<file path="config.mk">
export PLATFORM = ihp-sg13g2
export DESIGN_NAME = shift_issue_queue
export DESIGN_NICKNAME = d
export VERILOG_FILES = /design/src/rtl/shift_issue_queue_pkg.sv /design/src/rtl/shift_issue_queue_decode.sv /design/src/rtl/shift_issue_queue.sv
export SDC_FILE = /design/constraint.sdc
export NUM_CORES = 1
export LEC_CHECK = 0
export BUFFER_PORTS_ARGS = -buffer_cell sg13g2_buf_2
export CELL_PAD_IN_SITES_DETAIL_PLACEMENT = 0
export CELL_PAD_IN_SITES_GLOBAL_PLACEMENT = 1
export CORE_MARGIN = 20
export CORE_UTILIZATION = 47
export DETAILED_ROUTE_END_ITERATION = 6
export GPL_TIMING_DRIVEN = 0
export PLACE_DENSITY_LB_ADDON = 0.1
export SLEW_MARGIN = 20
export SYNTH_ARGS = -nofsm -noshare
export SYNTH_HDL_FRONTEND = slang
export SYNTH_SLANG_ARGS = --single-unit
</file>
<file path="constraint.sdc">
create_clock -name i_clk -period 1.5 [get_ports i_clk]
set_input_delay 0.075 -clock i_clk [delete_from_list [all_inputs] [get_ports i_clk]]
set_output_delay 0.075 -clock i_clk [all_outputs]
set_load 0.02 [all_outputs]
</file>
<file path="src/rtl/shift_issue_queue_pkg.sv">
// Shared shift-unit encodings and the queue payload layout; imported by the
// issue queue, its decoder and the downstream shift units.
package shift_issue_queue_pkg;

  localparam int XLEN    = 32;
  localparam int SHAMT_W = 5;

  localparam logic [3:0] ALU_NONE = 4'b0000;
  localparam logic [3:0] ALU_SLL  = 4'b0001;
  localparam logic [3:0] ALU_SRL  = 4'b1000;
  localparam logic [3:0] ALU_SRA  = 4'b1001;

  localparam logic [2:0] F3_SLL = 3'b001;
  localparam logic [2:0] F3_SR  = 3'b101;

  typedef struct packed {
    logic [XLEN-1:0]    op_a;
    logic [SHAMT_W-1:0] shamt;
    logic [3:0]         alu_op;
  } sq_payload_t;

  function automatic logic [XLEN-1:0] zext_shamt(input logic [SHAMT_W-1:0] s);
    return {{(XLEN-SHAMT_W){1'b0}}, s};
  endfunction

endpackage

</file>
<file path="src/rtl/shift_issue_queue_decode.sv">
// Combinational shift decoder: funct3/bit30 select the shift kind, i_is_imm
// selects where the 5-bit shift amount comes from.
module shift_decode
  import shift_issue_queue_pkg::*;
(
  input  logic [2:0]         i_funct3,
  input  logic               i_funct7_b5,
  input  logic               i_is_imm,
  input  logic [SHAMT_W-1:0] i_imm_shamt,
  input  logic [SHAMT_W-1:0] i_rs2_shamt,
  output logic [3:0]         o_alu_op,
  output logic [SHAMT_W-1:0] o_shamt,
  output logic               o_illegal
);

  always_comb begin
    o_alu_op  = ALU_NONE;
    o_illegal = 1'b1;
    o_shamt   = i_is_imm ? i_imm_shamt : i_rs2_shamt;
    case ({i_funct3, i_funct7_b5})
      {F3_SLL, 1'b0}: begin o_alu_op = ALU_SLL; o_illegal = 1'b0; end
      {F3_SR,  1'b0}: begin o_alu_op = ALU_SRL; o_illegal = 1'b0; end
      {F3_SR,  1'b1}: begin o_alu_op = ALU_SRA; o_illegal = 1'b0; end
      default:        ;
    endcase
  end

endmodule

</file>
<file path="src/rtl/shift_issue_queue.sv">
// Circular FIFO of decoded shift operations feeding the shift units.
// Head outputs come straight from storage and read as zero when empty.
module shift_issue_queue
  import shift_issue_queue_pkg::*;
#(
  parameter int DEPTH = 4,
  parameter int TAG_W = 5
) (
  input  logic                     i_clk,
  input  logic                     i_reset,
  input  logic                     i_req_valid,
  output logic                     o_req_ready,
  input  logic [31:0]              i_rs1_data,
  input  logic [31:0]              i_rs2_data,
  input  logic [31:0]              i_imm,
  input  logic                     i_is_imm,
  input  logic [2:0]               i_funct3,
  input  logic                     i_funct7_b5,
  input  logic [TAG_W-1:0]         i_rd,
  output logic                     o_issue_valid,
  input  logic                     i_issue_ready,
  output logic [31:0]              o_op_a,
  output logic [31:0]              o_op_b,
  output logic [3:0]               o_alu_op,
  output logic [TAG_W-1:0]         o_rd,
  output logic [$clog2(DEPTH):0]   o_count,
  output logic                     o_illegal
);

  localparam int PTR_W = $clog2(DEPTH);
  localparam int CNT_W = PTR_W + 1;
  localparam logic [CNT_W-1:0] FULL_CNT = CNT_W'(DEPTH);

  logic [PTR_W-1:0] head_q, head_d;
  logic [PTR_W-1:0] tail_q, tail_d;
  logic [CNT_W-1:0] count_q, count_d;
  logic             illegal_q, illegal_d;

  sq_payload_t      pay_mem [DEPTH];
  logic [TAG_W-1:0] rd_mem  [DEPTH];

  logic [3:0]         dec_alu_op;
  logic [SHAMT_W-1:0] dec_shamt;
  logic               dec_illegal;
  logic               accept, push, pop;

  // Only the shamt field of the immediate / rs2 is meaningful to a shift.
  logic unused_bits;
  assign unused_bits = ^{i_imm[31:SHAMT_W], i_rs2_data[31:SHAMT_W]};

  shift_decode u_decode (
    .i_funct3    (i_funct3),
    .i_funct7_b5 (i_funct7_b5),
    .i_is_imm    (i_is_imm),
    .i_imm_shamt (i_imm[SHAMT_W-1:0]),
    .i_rs2_shamt (i_rs2_data[SHAMT_W-1:0]),
    .o_alu_op    (dec_alu_op),
    .o_shamt     (dec_shamt),
    .o_illegal   (dec_illegal)
  );

  assign o_req_ready   = (count_q < FULL_CNT) && !i_reset;
  assign o_issue_valid = (count_q != '0) && !i_reset;
  assign o_count       = count_q;
  assign o_illegal     = illegal_q && !i_reset;

  assign o_op_a   = o_issue_valid ? pay_mem[head_q].op_a : '0;
  assign o_op_b   = o_issue_valid ? zext_shamt(pay_mem[head_q].shamt) : '0;
  assign o_alu_op = o_issue_valid ? pay_mem[head_q].alu_op : '0;
  assign o_rd     = o_issue_valid ? rd_mem[head_q] : '0;

  always_comb begin
    accept    = i_req_valid && o_req_ready;
    push      = accept && !dec_illegal;
    pop       = o_issue_valid && i_issue_ready;
    illegal_d = accept && dec_illegal;
    // Power-of-two depth lets the pointers wrap by plain overflow.
    tail_d    = push ? tail_q + PTR_W'(1) : tail_q;
    head_d    = pop  ? head_q + PTR_W'(1) : head_q;
    count_d   = count_q;
    case ({push, pop})
      2'b10:   count_d = count_q + CNT_W'(1);
      2'b01:   count_d = count_q - CNT_W'(1);
      default: count_d = count_q;
    endcase
  end

  always_ff @(posedge i_clk or posedge i_reset) begin
    if (i_reset) begin
      head_q    <= '0;
      tail_q    <= '0;
      count_q   <= '0;
      illegal_q <= 1'b0;
    end else begin
      head_q    <= head_d;
      tail_q    <= tail_d;
      count_q   <= count_d;
      illegal_q <= illegal_d;
    end
  end

  // Storage carries no reset; occupancy alone decides what is visible.
  always_ff @(posedge i_clk) begin
    if (push) begin
      pay_mem[tail_q] <= '{op_a: i_rs1_data, shamt: dec_shamt, alu_op: dec_alu_op};
      rd_mem[tail_q]  <= i_rd;
    end
  end

endmodule

</file>
* After elaboration in Yosys (flattened, before gate mapping) *
Memory sizes are Yosys's and may differ from the RTL's.
Cells that the tools add are included.

word-level totals
  flip-flop bits (word level) = 8
  bits in latches = 0
  bits in writable memories = 184
  ROM bits = 0
  input port bits = 110
  output and inout port bits = 79
  memories = 2

memory list
  memory   words  bits a word  rd ports  clocked after memory_dff  write ports  line                     RTL
  pay_mem  4      41           1         0                         1            shift_issue_queue.sv:39  sq_payload_t pay_mem [DEPTH];
  rd_mem   4      5            1         0                         1            shift_issue_queue.sv:40  logic [TAG_W-1:0] rd_mem [DEPTH];

cells by class
  add/sub/neg operators = 4
  multipliers = 0
  divide/modulo/power cells = 0
  magnitude comparators = 1
  equal/unequal tests = 5
  shift-type cells = 0
  mux-type cells = 10
  bitwise logic cells = 0
  reduce and logical (&&, ||, !) cells = 11

operators with widths
  operator             number
  $mux 32              1
  $mux 5               3
  $pmux 4 s3           1
  $eq 4x4->1 const B   2
  $logic_and 1x1->1    7
  $pmux 3 s2           1
  $add 2x1->2 const B  2
  $eq 4x2->1 const B   1
  $mux 4               1
  $add 3x1->3 const B  1
  $lt 3x3->1 const B   1
  $mux 1               3
  $reduce_bool 3->1    1
  $reduce_or 3->1      1
  $sub 3x1->3 const B  1
  $eq 2x1->1 const B   1
  $eq 2x2->1 const B   1
  $reduce_bool 2->1    1
  $logic_not 1->1      1

* Longest topological paths before layout *
Gate-level depths: netlist (run 1).

  depth in word-level cells = 6
  gate-level depth with buffers = 8
  depth with buffers taken out = 4

* Modules after synthesis *
From an unflattened synthesis (run 1), not the netlist that was laid out.

unflattened totals
  cells, all modules = 582
  area, all modules = 16371.3 sq um

modules (own cells, without submodules)
  module             times used  cells an instance  area each (sq um)  seq. area each (sq um)
  shift_issue_queue  1           568                16198.9            9405.8
  shift_decode       1           14                 172.4              0.0

* Worst setup path after synthesis (run 1) *
No wires, ideal clock.

  path kind = reg2reg
  from = reg count_q[2], in the netlist o_count[2]
  to = mem pay_mem[0][0] (netlist name)
  data arrival time = 1.115 ns
  setup slack = 0.268 ns
  cell stages (with the launch flop) = 8
  period minus slack after synthesis = 1.232 ns
  cell sequence = dfrbpq_1 nor2_2 nand4_1 buf_4 nand3b_1 buf_8 buf_16 mux2_1

on the way
  word-level cells in the longest chain between the ends = 6

ends and longest elaborated chain
  item                          line                      RTL
  start: declaration            shift_issue_queue.sv:36   logic [CNT_W-1:0] count_q, count_d;
  start signal: assignment      shift_issue_queue.sv:97   count_q <= count_d;
  $lt 3x3->1                    shift_issue_queue.sv:62   assign o_req_ready = (count_q < FULL_CNT) && !i_reset;
  $logic_and 1x1->1             shift_issue_queue.sv:62
  via o_req_ready               shift_issue_queue.sv:12   output logic o_req_ready,
  $logic_and 1x1->1             shift_issue_queue.sv:73   accept = i_req_valid && o_req_ready;
  $logic_and 1x1->1             shift_issue_queue.sv:74   push = accept && !dec_illegal;
  $mux 1                        shift_issue_queue.sv:104  if (push) begin
  $mux 1 (not written as such)  shift_issue_queue.sv:105  pay_mem[tail_q] <= '{op_a: i_rs1_data, shamt: dec_shamt, alu_op: dec_alu_op};
  end: declaration              shift_issue_queue.sv:39

The timed path passes the listed nets, and every way through them passes these cells.

* Worst setup path in the final report (run 1) *
  from = reg head_q[0]
  to = out o_op_a[19]

on the way
  word-level cells in the longest chain between the ends = 2

ends and longest elaborated chain
  item                      line                     RTL
  start: declaration        shift_issue_queue.sv:34  logic [PTR_W-1:0] head_q, head_d;
  start signal: assignment  shift_issue_queue.sv:90  head_q <= '0;
  start signal: assignment  shift_issue_queue.sv:95  head_q <= head_d;
  $mem_v2 4x41              -
  $mux 32                   shift_issue_queue.sv:67  assign o_op_a = o_issue_valid ? pay_mem[head_q].op_a : '0;
  end: declaration          shift_issue_queue.sv:22  output logic [31:0] o_op_a,

Every way passes these cells.

==> results.tsv, run 1 <==
metric	value	unit
DR vias	5326	
Setup Skew	0.00422	ns
status	finished with violations	
port buffer count	103	
area delta synth->final	34.7	%
count leader, synth	dfrbpq_1	
routability cong.	0.530	
num ports	189	
Synth Cell Area	15800	um2
post-synthesis mux area share	31.5	%
final std cells w/o fill	1007	
top-area cell type share of the netlist area	57.2	%
wire length on Metal3	12800	um
Total GRT Usage	8.03	%
TAP cells	0	
max-fanout violation count	1	
dpl cells	907	
final hold violations	0	
Die Wd	223	um
Starting Density	48.5	%
Pre-antenna DRT Iters	4	
Reg2Reg Setup Slack	0.12	ns
DRT iter0 DRCs	145	
RSZ-0062 raised after global routing	true	
multi-input logic area	5800	um2
commonest cells in the netlist	184 x dfrbpq_1, 181 x mux2_1, 46 x and2_1, 44 x mux4_1, 42 x buf_1	
slew margin rel.	90.9	%
synthesis-stage register bit count	184	
Core Box Area	32500	um2
post-synthesis compound-gate area fraction	0.357	%
Bufs on Longest Clock Path	3	
post-route clock period utilization	94.7	%
WL final	29300	um
Row Count	47	
xor and xnor area share after synthesis	0.460	%
hpwl dp	22200	um
vias per cell	5.29	
DRC violations left	0	
initial antenna violation count	0	
wire length on Metal4	184	um
Ant. Diodes	0	
Worst R2R Path Depth	8	
Worst Setup EP	o_op_a[19]	
CP Capture Type	output pin	
final setup fails	0	
crit path DAT	1.35	ns
Nets	1111	
filler instances	1438	
synth warn	1	
Tightest Pin Transition	0.229	ns
first-pass GRT wire length	45000	um
WL Metal2	16300	um
PD cells	881	nW/um2
CTS tree	done	
Register Area	9020	um2
post-synthesis sequential area ratio	57.2	%
clock sink count	184	
syn_area_per_cell	27.7	um2
total negative slack	0	ns
layout cell share with drive strength beyond 1	23.1	%
top_reg_cell synth	dfrbpq_1	
worst skew pair latency	0.37	ns
Hold Crit Class	in2reg	
largest family of logic cells by synthesized area	multiplexers	
min cycle time layout	1.42	ns
Synth area leaders	dfrbpq_1 57%, mux2_1 21%, mux4_1 11%	
Slew Viols, Final	0	
post-synth top area cell	dfrbpq_1	
Crit Reg-Reg Endpoint	pay_mem[2][23]	
global route overflow	0	
leakage power	895	nW
Netlist cell types	32	
largest net degree at the start of global routing	17	
CP max FO	8	
vias in the first global route	6145	
root buf cell	buf_8	
max capacitance violation total	0	
Critical Path Source	head_q[0]	
clock-pin slew on the worst setup and hold paths	0.03	ns
Min Hold Slack	0.0465	ns
synthesized instance count	569	
Die Height	223	um
wire per inst	29.1	um
Setup CP Type	reg2out	
Detail Route Antenna Nets	0	
Achievable Freq	704	MHz
H-Tree Depth	5	
Max VDD drop	15.9	mV
violated checks	fanout limit	
RR Startpoint	o_count[2]	
total CTS buffers	49	
Die Area	49800	um2
Worst setup SP type	flop	
post-synthesis simple-gate area fraction	4.45	%
required time worst endpoint	1.42	ns
==> cells by family after synthesis <==
| group | after synthesis |
|---|---|
| AND/OR/NAND/NOR | 74 |
| flip-flops | 184 |
| AO/OA/AOI/OAI | 6 |
| multiplexers | 225 |
| buffers and inverters | 73 |
| other | 2 |
| XOR/XNOR | 5 |
==> layout make-up <==
| class | count | area share, % |
|---|---|---|
| Multi-Input combinational cell | 310 | 27.3 |
| Clock buffer | 49 | 7.08 |
| Buffer | 67 | 4.79 |
| Tie cell | 205 | 7.01 |
| Sequential cell | 184 | 42.5 |
| Clock inverter | 8 | 0.205 |
| Timing Repair Buffer | 180 | 11.0 |
| Inverter | 4 | 0.103 |
==> layout by cell type (no fill, tap or decap), drive strengths merged <==
cell type,instances
a21oi,2
xnor2,4
tiehi,176
nor4,1
mux4,44
buf,253
and4,1
nor2b,4
nand4,1
nand2,3
nor2,5
xor2,1
nor3,4
a22oi,1
or2,1
inv,12
nand3b,1
o21ai,3
tielo,29
mux2,181
and3,1
dlygate4sd3,43
nand3,1
dfrbpq,184
and2,46
nand2b,5
==> critical path, cell delays in order (launching register included) <==
cell	delay, ns
dfrbpq_1	0.17
buf_4	0.11
buf_16	0.10
buf_8	0.09
buf_16	0.09
mux4_1	0.23
and2_2	0.11
buf_8	0.08
==> metal layers <==
layer	vias up	part of all wire, %	GRT usage, %
Metal5	-	0.034	0
Metal3	31	44	12.8
Metal2	2393	56	20.1
Metal1	2898	-	-
Metal4	4	0.63	0
==> through the flow <==
stage               setup slack, ns  utilization (%)  area, um2  power, mW
floorplan                     0.268                -      17200       12.7
CTS                        0.000623             65.1      21100       18.8
global route              -0.000572             65.4      21200       19.4
global placement              0.118             55.9      18200       13.3
finish                       0.0790             65.4      21200       18.7
detailed placement           -0.318             56.6      18400       13.6
==> report_power, final <==
group	switching, mW	total (mW)	internal [mW]
clock	1.52	4.70	3.18
sequential	0.631	9.86	9.23
combinational	1.28	4.14	2.85
total	3.44	18.7	15.3
==> sequential cells by signal, summed over array words and instances (netlist names) <==
register and flops:
tail_q 2, pay_mem 156, head_q 2, illegal_q 1, o_count 3, rd_mem 20
==> repair_timing <==
item | CTS | global route
pin swaps | 0 | 1
endpoints found under the hold margin | 151 | 0
hold buffers | 43 | 0
gates resized for setup | 90 | 19
setup buffers | 1 | 1
endpoints found under the setup margin | 174 | 105
==> worst min path at each step <==
| stage | start | endpoint | slack, ns | depth (start not counted) |
|---|---|---|---|---|
| 6_report | i_rs2_data[3] | pay_mem[3][7] | 0.05 | 3 |
| 5_1_grt | i_funct3[2] | pay_mem[1][3] | 0.03 | 3 |
| 4_1_cts | i_rs2_data[3] | pay_mem[3][7] | 0.03 | 3 |
| 3_5_place_dp | i_req_valid | illegal_q | 0.23 | 3 |
| 3_3_place_gp | i_req_valid | illegal_q | 0.23 | 3 |
| 2_1_floorplan | i_req_valid | illegal_q | 0.16 | 2 |
No activity file was read; power rests on OpenSTA's default activity.
==> run 2, diff against run 1 <==
--- a/config.mk
+++ b/config.mk
@@ -5,12 +5,12 @@
 export SDC_FILE = /design/constraint.sdc
 export NUM_CORES = 1
 export LEC_CHECK = 0
-export BUFFER_PORTS_ARGS = -buffer_cell sg13g2_buf_2
 export CELL_PAD_IN_SITES_DETAIL_PLACEMENT = 0
 export CELL_PAD_IN_SITES_GLOBAL_PLACEMENT = 1
 export CORE_MARGIN = 20
-export CORE_UTILIZATION = 47
+export CORE_UTILIZATION = 53
 export DETAILED_ROUTE_END_ITERATION = 6
+export DONT_BUFFER_PORTS = 1
 export GPL_TIMING_DRIVEN = 0
 export PLACE_DENSITY_LB_ADDON = 0.1
 export SLEW_MARGIN = 20
==> constraint.sdc (replaced) <==
create_clock -name i_clk -period 1.5 [get_ports i_clk]
set_input_delay 0.075 -clock i_clk [delete_from_list [all_inputs] [get_ports i_clk]]
set_output_delay 0.075 -clock i_clk [all_outputs]
set_load 0.05 [all_outputs]
==> run 2 against run 1 <==
  * The run ends with fanout limit, setup timing unresolved
  * Via count grew 0.73%
  * Cell count shrank 4.2%
  * Clock skew increased by 0.0073 ns
  * Maximum frequency down 17%
  * Count of clock-buffer cells in the layout is the same
  * Die area fell by 9.3%
  * Setup slack lost 0.28 ns
  * Hold slack worse by 0.021 ns
  * Critical path type is now reg2reg
  * Highest routed layer is now Metal4
  * Global-route usage increased by 1.1 points
==> results.tsv, run 2 (synthesis results as in run 1) <==
metric	value	unit
status	finished with violations	
violated checks	fanout limit, setup timing	
Tightest Pin Transition	0.447	ns
DRC violations left	0	
DRT iter0 DRCs	168	
Row Count	44	
leakage power	639	nW
routability cong.	0.552	
Starting Density	55.1	%
clock sink count	184	
first-pass GRT wire length	46300	um
RSZ-0062 raised after global routing	true	
Net Sw Frac	19.6	%
commonest cells after routing, fill and taps aside	181 x mux2_1, 181 x dfrbpq_1, 176 x tiehi, 72 x buf_8, 70 x buf_16	
Ant. Diodes	0	
Die Height	212	um
final setup fails	177	
hpwl dp	21500	um
port buffer count	0	
wire per inst	33.0	um
vias in the first global route	6024	
required time worst endpoint	1.75	ns
Core Box Area	28600	um2
Bufs on Longest Clock Path	3	
sw power	3.75	mW
clock-pin slew on the worst setup and hold paths	0.03	ns
dpl cells	804	
Pre-antenna DRT Iters	4	
Achievable Freq	587	MHz
Die Area	45100	um2
Detail Route Antenna Nets	0	
root buf cell	buf_8	
combinational power share	23.5	%
CP Capture Type	flop	
multi-input logic area	5880	um2
initial antenna violation count	0	
Slew Viols, Final	0	
global route overflow	0	
Worst R2R Path Depth	9	
layout cell share with drive strength beyond 1	20.9	%
Setup Skew	0.0115	ns
Seq pwr share	51.7	%
Die Wd	212	um
Max VDD drop	8.25	mV
total CTS buffers	49	
slew margin rel.	82.2	%
final std cells w/o fill	965	
max FFs per register	156	
Worst setup SP type	flop	
num ports	189	
final hold violations	0	
Hold Crit Class	in2reg	
area delta synth->final	44.0	%
Register Area	9020	um2
TAP cells	0	
PD cells	844	nW/um2
clock share of power	24.8	%
final worst slack	-0.204	ns
Nets	1069	
final core utilization	79.4	%
worst skew pair latency	0.38	ns
vias per cell	5.56	
min cycle time layout	1.70	ns
WL final	31800	um
max-fanout violation count	1	
max capacitance violation total	0	
Total GRT Usage	9.14	%
cell-internal power	15.4	mW
CP max FO	7	
crit path DAT	1.95	ns
Setup CP Type	reg2reg	
Largest Register	pay_mem	
H-Tree Depth	5	
filler instances	909	
DR vias	5365	
WHS Path Cells	3	
post-route clock period utilization	114	%
CTS tree	done	
largest net degree at the start of global routing	17	
==> run 2: cell count changes in the layout (fill, tap and decap cells not counted), sizes merged <==
cell / before / now
buf: 253 / 195
dlygate4sd3: 43 / 59
==> run 2: power by group through the flow <==
stage | clock network [mW] | logic (mW) | registers [mW]
floorplan | 0 | 3.15 | 9.67
global placement | 0 | 3.54 | 9.82
detailed placement | 0 | 3.69 | 9.93
CTS | 4.76 | 4.25 | 9.87
global route | 5.01 | 4.74 | 10.0
finish | 4.75 | 4.50 | 9.91
==> run 2: stage by stage <==
stage / worst slack [ns] / instance area, um2 / power [mW] / TNS [ns] / hold WS, ns
2_1_floorplan: 0.0522 / 17200 / 12.8 / 0 / 0.157
3_3_place_gp: -0.324 / 17200 / 13.4 / -21.64 / 0.161
3_5_place_dp: -0.596 / 17500 / 13.6 / -81.52 / 0.161
4_1_cts: -0.114 / 21700 / 18.9 / -9.51 / 0.00440
5_1_grt: -0.306 / 22700 / 19.8 / -44.26 / 0.00258
6_report: -0.204 / 22700 / 19.2 / -26.79 / 0.0253
==> run 2: per-layer routing <==
metal	up-vias	track usage (%)	wire length, um
Metal5	-	0	0
Metal4	0	0.0295	164
Metal3	38	14.4	13500
Metal2	2513	23.1	18100
Metal1	2814	-	-
==> run 2: what timing repair did <==
| action | in CTS | in global routing |
|---|---|---|
| resized for setup | 202 | 81 |
| hold buffers | 54 | 5 |
| endpoints found under the setup margin | 216 | 222 |
| setup buffers | 28 | 24 |
| pin swaps | 14 | 16 |
| hold endpoints to repair | 169 | 5 |
==> run 2: final timing paths <==
| path | startpoint | to | slack, ns |
|---|---|---|---|
| min reg2reg | tail_q[0] | tail_q[0] | 0.31 |
| max in group asynchronous | i_reset | head_q[1] | 0.96 |
| min in group asynchronous | i_reset | o_count[1] | 0.51 |
| max | o_count[2] | pay_mem[1][33] | -0.20 |
| max reg2reg | o_count[2] | pay_mem[1][33] | -0.20 |
| min | i_funct3[0] | pay_mem[3][3] | 0.03 |
==> run 2: final cells by class <==
class                           instances  area share [%]
Buffer                                 64            5.79
Clock buffer                           49            6.63
Clock inverter                          8           0.192
Inverter                                4          0.0959
Multi-Input combinational cell        310            25.9
Sequential cell                       184            39.7
Tie cell                              205            6.55
Timing Repair Buffer                  141            15.1
==> run 2: critical path, cell delays in order, from the launching register on <==
cell and delay, ns:
dfrbpq_2 0.27, nor2_2 0.28, nand4_1 0.22, buf_4 0.14
buf_8 0.08, nor3_2 0.11, buf_8 0.14, buf_16 0.09
buf_1 0.08, mux2_1 0.16
==> run 3, diff against run 2 <==
--- a/config.mk
+++ b/config.mk
@@ -5,10 +5,11 @@
 export SDC_FILE = /design/constraint.sdc
 export NUM_CORES = 1
 export LEC_CHECK = 0
+export ABC_AREA = 1
 export CELL_PAD_IN_SITES_DETAIL_PLACEMENT = 0
 export CELL_PAD_IN_SITES_GLOBAL_PLACEMENT = 1
 export CORE_MARGIN = 20
-export CORE_UTILIZATION = 53
+export CORE_UTILIZATION = 49
 export DETAILED_ROUTE_END_ITERATION = 6
 export DONT_BUFFER_PORTS = 1
 export GPL_TIMING_DRIVEN = 0
==> run 3 against run 2 <==
  * The flow finishes with violations (fanout limit)
  * Hold slack lost 0.0039 ns
  * Register-to-register slack improved by 0.26 ns
  * Flip-flop and latch count did not move
  * Synthesized cell count grew 96%
  * Clock power about the same
  * Clock skew fell by 0.0010 ns
  * Critical path type is now reg2out
  * Critical endpoint is now o_op_a[9]
==> results.tsv, run 3 <==
metric	value	unit
first-pass GRT wire length	60800	um
min cycle time layout	1.47	ns
Total GRT Usage	10.3	%
initial antenna violation count	0	
global route overflow	0	
top_reg_cell synth	dfrbpq_1	
Achievable Freq	681	MHz
Synth area leaders	dfrbpq_1 52%, o21ai_1 7.3%, nand2_1 6.9%	
commonest non-fill, non-tap cell in the layout	dfrbpq_1	
post-synthesis sequential area ratio	51.9	%
clock-pin slew on the worst setup and hold paths	0.03	ns
Setup Skew	0.0104	ns
max FFs per register	156	
Netlist cell types	25	
total CTS buffers	49	
Reg2Reg Setup Slack	0.06	ns
wire per inst	26.7	um
CP Capture Type	output pin	
vias in the first global route	8482	
largest net degree at the start of global routing	17	
CP bufs+invs	4	
final setup fails	0	
required time worst endpoint	1.42	ns
Cell Area, Placed	19400	um2
Seq pwr share	44.9	%
commonest cells in the netlist	184 x dfrbpq_1, 166 x nand2_1, 140 x o21ai_1, 128 x a21oi_1, 107 x inv_1	
Slew Viols, Final	0	
final std cells w/o fill	1522	
max-fanout violation count	1	
vias per cell	5.39	
Nets	1626	
leakage power	889	nW
CP top delay family	buffers and inverters	
root buf cell	buf_8	
max capacitance violation total	0	
Setup CP Type	reg2out	
DR vias	8211	
PD cells	909	nW/um2
synthesized instance count	1118	
DRC violations left	0	
Starting Density	50.0	%
DRT iter0 DRCs	311	
commonest cells after routing, fill and taps aside	179 x dfrbpq_1, 176 x tiehi, 164 x nand2_1, 140 x o21ai_1, 112 x inv_1	
cell-internal power	15.4	mW
Core Box Area	34800	um2
count leader, synth	dfrbpq_1	
slowest library cell on the worst path	dfrbpq_2	
Die Wd	228	um
Tightest Pin Transition	0.443	ns
Bufs on Longest Clock Path	3	
WL final	40600	um
syn_area_per_cell	15.5	um2
Worst setup SP type	flop	
crit-path max cell delay	0.28	ns
violated checks	fanout limit	
num ports	189	
Detail Route Antenna Nets	0	
Net Sw Frac	28.1	%
final instance area	23600	um2
port buffer count	0	
CTS tree	done	
Min Hold Slack	0.0214	ns
layout cell share with drive strength beyond 1	21.1	%
clock sink count	184	
final hold violations	0	
Die Area	52100	um2
Hold Crit Class	in2reg	
top-area cell type share of the netlist area	51.9	%
TAP cells	0	
Max VDD drop	12.2	mV
Synth Cell Area	17400	um2
post-route clock period utilization	98.0	%
Setup WS pre-CTS	-0.498	ns
combinational power share	33.0	%
Die Height	228	um
Pre-antenna DRT Iters	4	
synthesis-stage register bit count	184	
hpwl dp	30000	um
H-Tree Depth	5	
crit path DAT	1.39	ns
RSZ-0062 raised after global routing	true	
clock share of power	22.2	%
total negative slack	0	ns
final worst slack	0.0307	ns
CP max FO	5	
post-synth top area cell	dfrbpq_1	
sw power	6.03	mW
worst skew pair latency	0.37	ns
Largest Register	pay_mem	
status	finished with violations	
Row Count	49	
Ant. Diodes	0	
dpl cells	1391	
filler instances	1699	
synth warn	1	
slew margin rel.	82.3	%
cell breakdown of the critical path	nor2_2 -> nand2_2 -> nand2_2 -> buf_8 -> buf_16 -> buf_16 -> buf_1 -> a21oi_2	
area delta synth->final	35.8	%
routability cong.	0.494	
## run 3: changes by cell type after synthesis, sizes merged, moves of 7 or more
| cell | before | now |
|---|---|---|
| nand3 | 1 | 48 |
| nand2b | 5 | 86 |
| mux4 | 44 | 0 |
| buf | 69 | 105 |
| nor2 | 5 | 48 |
| nand2 | 3 | 249 |
| and2 | 46 | 0 |
| o21ai | 3 | 140 |
| inv | 4 | 110 |
| mux2 | 181 | 0 |
| a21oi | 2 | 129 |
| a21o | 0 | 7 |
## run 3: worst reg2reg max path, stage delays in order, from the launching register on
cell      delay (ns)
dfrbpq_2        0.26
nor3_2          0.16
nor2b_2         0.21
nand2_2         0.09
buf_8           0.11
buf_16          0.08
buf_4           0.10
buf_16          0.09
buf_4           0.11
o21ai_1         0.10
## run 3: per-layer routing
layer / wire length [um] / global-route usage (%)
Metal5: 48 / 0
Metal4: 1040 / 0.0679
Metal3: 18400 / 16.9
Metal2: 21100 / 25.2
## run 3: final timing paths
path / from / endpoint / cells past startpoint
setup reg to reg: o_count[2] / pay_mem[0][3] / 9
min in group asynchronous: i_reset / head_q[0] / 2
hold / removal: i_imm[0] / pay_mem[3][4] / 6
hold reg to reg: rd_mem[1][4] / rd_mem[1][4] / 2
max in group asynchronous: i_reset / o_count[1] / 2
setup / recovery: o_count[1] / o_op_a[9] / 8
## run 3: layout make-up
cell class | instances | area (um2) | area share [%]
Timing Repair Buffer | 148 | 2570 | 10.9
Inverter | 110 | 617 | 2.62
Multi-Input combinational cell | 717 | 6610 | 28.0
Buffer | 101 | 1730 | 7.32
Clock inverter | 8 | 43.5 | 0.185
Sequential cell | 184 | 9020 | 38.3
Clock buffer | 49 | 1500 | 6.38
Tie cell | 205 | 1490 | 6.31
## run 3: stage by stage
| step | total power [mW] | utilization [%] |
|---|---|---|
| 2_1_floorplan | 13.3 | - |
| 3_3_place_gp | 14.4 | 54.2 |
| 3_5_place_dp | 14.7 | 55.7 |
| 4_1_cts | 21.1 | 67.0 |
| 5_1_grt | 22.4 | 67.9 |
| 6_report | 21.4 | 67.9 |
## run 3: repair_timing
action                     CTS  global route
resized for setup          217            33
setup buffers               13             6
hold endpoints to repair   181             0
hold buffers                59             0
pin swaps                   48            22
setup endpoints to repair  126           116
## run 3: logic make-up (layout without fill, tap and decap cells)
| group | Yosys count | count (layout) | share of synthesized area (%) |
|---|---|---|---|
| AO/OA/AOI/OAI | 276 | 276 | 14.6 |
| XOR/XNOR | 3 | 3 | 0.251 |
| buffers and inverters | 215 | 416 | 11.6 |
| flip-flops | 184 | 184 | 51.9 |
| other | 2 | 205 | 0.0836 |
| AND/OR/NAND/NOR | 438 | 438 | 21.6 |
## run 3: power by group through the flow
stage / sequential (mW) / combinational [mW] / clock [mW]
final: 9.62 / 7.07 / 4.75
after global routing: 9.73 / 7.65 / 5.00
after CTS: 9.61 / 6.76 / 4.78
after detailed placement: 9.63 / 5.09 / 0
after global placement: 9.60 / 4.80 / 0
after floorplan: 9.50 / 3.81 / 0
